[src/rtl/tensor_fifo_skew_reader.sv]
// Drains a tile from the per-row FIFO bank into the systolic array with a diagonal skew,
// then flushes the array, pulses load_en and reports done.
//
// state  | meaning
// IDLE   | waiting for start
// STREAM | wavefront step t: lanes with i <= t < i+depth read, whole step stalls on any empty due lane
// FLUSH  | last data beat on a_out, then 2*SIZE-1 zero-operand cycles with mult_en/acc_en high
// LOAD   | load_en pulse, array latches results to d_out
// DONE   | done pulse, start ignored
module tensor_fifo_skew_reader #(
  parameter int DATAWIDTH = 14,
  parameter int SIZE      = 4,
  parameter int MAXDEPTH  = 1024,
  localparam int CW       = $clog2(MAXDEPTH + SIZE + 1)
) (
  input  logic                      clk,
  input  logic                      reset,
  input  logic                      start,
  input  logic [CW-1:0]             depth,
  input  logic [SIZE-1:0]           fifo_empty,
  input  logic [SIZE*DATAWIDTH-1:0] fifo_q,
  output logic [SIZE-1:0]           fifo_rdreq,
  output logic [SIZE*DATAWIDTH-1:0] a_out,
  output logic                      mult_en,
  output logic                      acc_en,
  output logic                      load_en,
  output logic                      busy,
  output logic                      done
);

  localparam int FW = $clog2(2*SIZE + 1);

  typedef enum logic [2:0] {IDLE, STREAM, FLUSH, LOAD, DONE} state_t;

  state_t          state;
  logic [CW-1:0]   t;
  logic [CW-1:0]   depth_q;
  logic [CW-1:0]   last_t;
  logic [FW-1:0]   fcnt;
  logic [SIZE-1:0] due;
  logic [SIZE-1:0] rd_q;
  logic            stall;

  assign last_t = depth_q + CW'(SIZE) - CW'(2);

  always_comb begin
    due = '0;
    for (int i = 0; i < SIZE; i++) begin
      due[i] = (state == STREAM) && (t >= CW'(i)) &&
               ({1'b0, t} < ({1'b0, depth_q} + (CW+1)'(i)));
    end
  end

  // A stall blocks the whole wavefront so lanes never drift apart.
  assign stall      = |(due & fifo_empty);
  assign fifo_rdreq = stall ? '0 : due;
  assign acc_en     = mult_en;

  // fifo_q already is the FIFO's output register; rd_q marks lanes whose word arrived this cycle.
  always_comb begin
    a_out = '0;
    for (int i = 0; i < SIZE; i++) begin
      a_out[i*DATAWIDTH +: DATAWIDTH] = rd_q[i] ? fifo_q[i*DATAWIDTH +: DATAWIDTH] : '0;
    end
  end

  always_ff @(posedge clk or negedge reset) begin
    if (!reset) begin
      state   <= IDLE;
      t       <= '0;
      depth_q <= '0;
      fcnt    <= '0;
      rd_q    <= '0;
      mult_en <= 1'b0;
      load_en <= 1'b0;
      busy    <= 1'b0;
      done    <= 1'b0;
    end else begin
      rd_q    <= '0;
      mult_en <= 1'b0;
      load_en <= 1'b0;
      done    <= 1'b0;
      case (state)
        IDLE: begin
          if (start) begin
            depth_q <= depth;
            t       <= '0;
            busy    <= 1'b1;
            if (depth != '0) begin
              state <= STREAM;
            end else begin
              state <= DONE;
              done  <= 1'b1;
            end
          end
        end
        STREAM: begin
          rd_q <= fifo_rdreq;
          if (!stall) begin
            mult_en <= 1'b1;
            if (t == last_t) begin
              state <= FLUSH;
              fcnt  <= '0;
            end else begin
              t <= t + 1'b1;
            end
          end
        end
        FLUSH: begin
          fcnt <= fcnt + 1'b1;
          if (fcnt == FW'(2*SIZE - 1)) begin
            state   <= LOAD;
            load_en <= 1'b1;
          end else begin
            mult_en <= 1'b1;
          end
        end
        LOAD: begin
          state <= DONE;
          done  <= 1'b1;
        end
        DONE: begin
          state <= IDLE;
          busy  <= 1'b0;
        end
        default: state <= IDLE;
      endcase
    end
  end

endmodule

[config.mk]
export PLATFORM = ihp-sg13g2
export DESIGN_NAME = tensor_fifo_skew_reader
export DESIGN_NICKNAME = d
export VERILOG_FILES = /design/src/rtl/tensor_fifo_skew_reader.sv
export SDC_FILE = /design/constraint.sdc
export NUM_CORES = 1
export LEC_CHECK = 0
export BUFFER_PORTS_ARGS = -buffer_cell sg13g2_buf_2
export CORE_UTILIZATION = 40
export DETAILED_ROUTE_END_ITERATION = 8
export SLEW_MARGIN = 20
export SYNTH_ARGS = -nofsm -noshare
export SYNTH_HDL_FRONTEND = slang
export SYNTH_SLANG_ARGS = --single-unit
[constraint.sdc]
create_clock -name clk -period 2.02 [get_ports clk]
set_input_delay 0.303 -clock clk [delete_from_list [all_inputs] [get_ports clk]]
set_output_delay 0.303 -clock clk [all_outputs]
set_load 0.005 [all_outputs]
; After elaboration in Yosys (flattened, before gate mapping)
; Index checks and enable logic that the tools add are counted.
[totals]
output_inout_bits = 65
reg_bits = 37
elab_cells = 82
[classes]
add_sub_neg = 7
bitwise_logic = 1
n_eq_ne = 11
n_lt_le_gt_ge = 7
mux = 29
reduce_logical = 18
[ops]
columns = cell, count
row1 = $mux W14, 4
row2 = $lt A11 B12 Y1, 3
row3 = $mux W11, 3
row4 = $add A11 B2 Y12 const B, 2
row5 = $ge A11 B2 Y1 const B, 2
row6 = $pmux W11 S2, 1
row7 = $mux W4, 4
row8 = $mux W3, 5
row9 = $add A11 B1 Y12 const B, 1
row10 = $pmux W3 S4, 1
row11 = $add A11 B1 Y11 const B, 1
row12 = $add A11 B3 Y11 const B, 1
row13 = $eq A11 B11 Y1, 1
row14 = $ge A11 B1 Y1 const B, 1
row15 = $lt A11 B11 Y1, 1
row16 = $reduce_bool A11 Y1, 1
row17 = $sub A11 B2 Y11 const B, 1
row18 = $ne A2 B2 Y1 const B, 4
row19 = $pmux W4 S2, 1
row20 = $reduce_and A4 Y1, 2
row21 = $logic_and A1 B1 Y1, 7
row22 = $mux W1, 7
row23 = $eq A3 B2 Y1 const B, 2
row24 = $pmux W1 S2, 3
row25 = 11 further kinds, 14

; Logic depth before layout (Yosys ltp)
[depth]
depth_word = 7
mapped_depth = 13

; Least setup slack after synthesis
; Ideal clock, no wire load.
[synth_path]
kind = register to output
startpoint = register depth_q[1]
endpoint = output port fifo_rdreq[1]
t_arrival_ns = 1.611
slack_ns = 0.106
n_path_buf = 3
path_stages_with_launch = 12
cell_sequence = dfrbpq_1 > buf_2 > and4_1 > buf_4 > a21oi_1 > nor4_1 > nand3_1 > a221oi_1 > o21ai_1 > or2_1 > buf_1 > nor4_1
[synth_between]
elab_chain_len = 6
[synth_lines]
columns = item, line
row1 = "start, declared", 37  ; logic [CW-1:0] depth_q;
row2 = "start signal, assigned", 86  ; depth_q <= depth;
row3 = $add A11 B1 Y12 or $add A11 B2 Y12 (tied branches), 50  ; ({1'b0, t} < ({1'b0, depth_q} + (CW+1)'(i)));
row4 = $lt A11 B12 Y1, 50
row5 = $logic_and A1 B1 Y1, 49  ; due[i] = (state == STREAM) && (t >= CW'(i)) &&
row6 = $and A4 B4 Y4, 55  ; assign stall = |(due & fifo_empty);
row7 = $reduce_or A4 Y1, 55
row8 = $mux W4 *, 56  ; assign fifo_rdreq = stall ? '0 : due;
row9 = "end, declared", 22  ; output logic [SIZE-1:0] fifo_rdreq,
; Mark *: on every way between the ends. The rest lies on a longest branch, timed or not.

; Final worst setup path
[layout_path]
startpoint = register depth_q[4]
endpoint = output port fifo_rdreq[0]
; Same word-level chain as after synthesis.

==> impl_metrics.tcl <==
set metrics [dict create \
    clk_pin_slew_ns 0.05 \
    die-area_um2 28710 \
    antenna_found_initial 0 \
    grtUsagemetal3 0.1416 \
    period_minus_slack_ns 2.332 \
    arrival_ns 2.03 \
    synth.area.top_cells "dfrbpq_1, o21ai_1, and2_1, buf_1, mux2_1" \
    syn-cell-area_um2 7230 \
    status "finished, violations left" \
    finalHoldViolCount 0 \
    worst_hold_slack_ns 0.2670 \
    ff2ff_setup_slack_ns -0.01 \
    gr-usage-all-layers 0.1023 \
    holdPathEnd "depth_q[7]" \
    worst_r2r_endpoint "t[8]" \
    ctsRootBufferMaster "buf_4" \
    grt_max_degree 9 \
    synthCells 597 \
    dr.pass1.iters 5 \
    grt_pass1_vias 5067 \
    grt_pass1_wl_um 34010 \
    top_usage_layer "Metal2" \
    num_rows 35 \
    clock_latency_ns 0.24 \
    fin_ws_ns -0.3115 \
    fin_setup_tns_ns -1.194 \
    ioPinCount 139 \
    die_h_um 169.4 \
    layout-drive-gt1-share 0.2675 \
    setup_viol 8 \
    ir_worst_vdd_uv 9609 \
    drv_fanout 0 \
    reg2regPathDepth 11 \
    fillers 1048 \
    clock_sinks 37 \
    reg2reg_from "depth_q[3]" \
    final_common_cell "buf_2" \
    cts_tree "done" \
    routedWlPerCell_um 26.13 \
    n_antenna_cell 0 \
    whs_path_depth 2 \
    maxCapViolCount 0 \
    synth_area_per_cell_um2 12.11 \
    synth_seq_area_share 0.2507 \
    fp.coreArea_um2 17720 \
    ys_ff_latch 37 \
    drc_errors 0 \
    ant_nets 0 \
    hold_class "input pin to flop" \
    dp_cells 812 \
    ys_warn_count 1 \
    postCtsHoldBufs 0 \
    synth.largest_area_cell "dfrbpq_1" \
    start_kind "flop" \
    violations "negative setup slack" \
    vias 5405 \
    gp_congestion 0.4843 \
    viasPerCell 6.314 \
    overflow 0 \
    clockBufferDepth 2 \
    taps 0 \
    synth_fp_nets 671 \
    relSlewSlack 0.8625 \
    netlist.area_leader.share 0.2507 \
    first_iter_violations 527 \
    final_cell_mix "buf_2, buf_1, o21ai_1, and2_1, nor2_1" \
    metal4_usage 0.001911 \
    grt_setup_unrepaired "yes" \
    final_util 0.5519 \
    layout.nets 929 \
    metal2_usage 0.2826 \
    worstPathMaxFanout 5 \
    drv_slew 0 \
    fmax_mhz 428.9 \
    hold_path_startpoint "depth[7]" \
    dieWidth_um 169.4 \
    wl_um 22370 \
    power_density_nw_per_um2 556.3 \
    cts_buffers 9 \
    cts_max_level 3 \
    syn_to_final_growth_pct 35.23 \
    p_leak_nw 549.1 \
    synth_cell_types 31 \
    period_share 1.154 \
    fin_cells 856 \
    cp-end-kind "output pin" \
    required_ns 1.72 \
    fin_skew_ns 0.01320 \
    port-buffer-count 138 \
    power.total_mw 5.439 \
    worst_pin_slew_ns 0.3448 \
    worstSetupPathType "flop to output pin" \
    start_util 0.4081 \
    hpwl_um 18310 \
]
[area by class of cell]
cell class / count / area (µm²) / area share
clock inverters: 3 / 16.33 / 0.001670
clock buffers: 9 / 130.6 / 0.01336
flip-flops and latches: 37 / 1825 / 0.1867
repair buffers: 312 / 2767 / 0.2830
inverters: 25 / 136.1 / 0.01392
multi-input cells: 470 / 4903 / 0.5014
[synthesized netlist by cell type, drive strengths merged]
cell type  number
o21ai          74
and2           73
buf            65
nor2           48
dfrbpq         37
a21oi          29
nand2          27
inv            25
nand3          25
nor4           25
nand4          20
mux2           19
nor2b          16
nor3           16
xnor2          16
a221oi         15
nand2b         13
a21o            9
or2             8
or3             8
a22oi           7
and4            6
xor2            6
and3            5
nand3b          3
or4             2
[sequential cells by signal, indices dropped and copies added (netlist names)]
| signal | cells |
|---|---|
| load_en | 1 |
| t | 11 |
| fcnt | 4 |
| busy | 1 |
| acc_en | 1 |
| state | 3 |
| rd_q | 4 |
| done | 1 |
| depth_q | 11 |
[worst max path at each step]
stage	start	to	slack, ns	depth (start not counted)
detailed placement	depth_q[4]	fifo_rdreq[1]	-0.12	13
global placement	depth_q[4]	fifo_rdreq[1]	-0.02	11
CTS	depth_q[4]	fifo_rdreq[1]	-0.25	13
finish	depth_q[4]	fifo_rdreq[0]	-0.31	15
floorplan	depth_q[1]	fifo_rdreq[1]	0.11	11
global route	depth_q[1]	fifo_rdreq[2]	-0.49	11
[critical path, cell delays in order, from the launching register on]
cell and delay (ns):
dfrbpq_2 0.22, buf_1 0.09, nand2_2 0.09, buf_2 0.10, buf_1 0.07, or3_1 0.17, mux2_1 0.14, a21o_1 0.11
o21ai_1 0.14, o21ai_1 0.09, o21ai_1 0.14, or2_2 0.14, buf_1 0.09, buf_1 0.08, a21oi_2 0.03, buf_2 0.09
[logic make-up (layout without fill, tap and decap cells)]
logic type / count (synthesis) / after routing / synth area share
buffers and inverters: 90 / 349 / 0.09310
muxes: 19 / 19 / 0.04768
and+or+nand+nor: 295 / 295 / 0.3787
DFF: 37 / 37 / 0.2507
AOI/OAI and AO/OA: 134 / 134 / 0.1857
xor gates and xnor gates: 22 / 22 / 0.04417
[metal layers]
| metal | vias to the layer above | share of wire | wire length [µm] |
|---|---|---|---|
| Metal5 | - | 0.00063 | 14 |
| Metal4 | 4 | 0.067 | 1497 |
| Metal3 | 271 | 0.38 | 8557 |
| Metal2 | 2504 | 0.55 | 12300 |
| Metal1 | 2626 | - | - |
[through the flow]
stage	setup WS, ns	cell area, µm²
after floorplan	0.1061	7230
after global placement	-0.02442	9105
after detailed placement	-0.1247	9105
after CTS	-0.2460	9595
after global routing	-0.4892	9778
final	-0.3115	9778
[what timing repair did]
| action | CTS | global route |
|---|---|---|
| setup endpoints to repair | 12 | 24 |
| setup buffers | 24 | 19 |
| resized for setup | 36 | 22 |
| pin swaps | 33 | 19 |
[power breakdown]
| part | switching, mW | internal (mW) |
|---|---|---|
| clock network | 0.194 | 0.168 |
| logic | 1.93 | 1.59 |
| registers | 0.206 | 1.34 |
| total | 2.33 | 3.11 |
No activity file was read; power rests on OpenSTA's default activity.
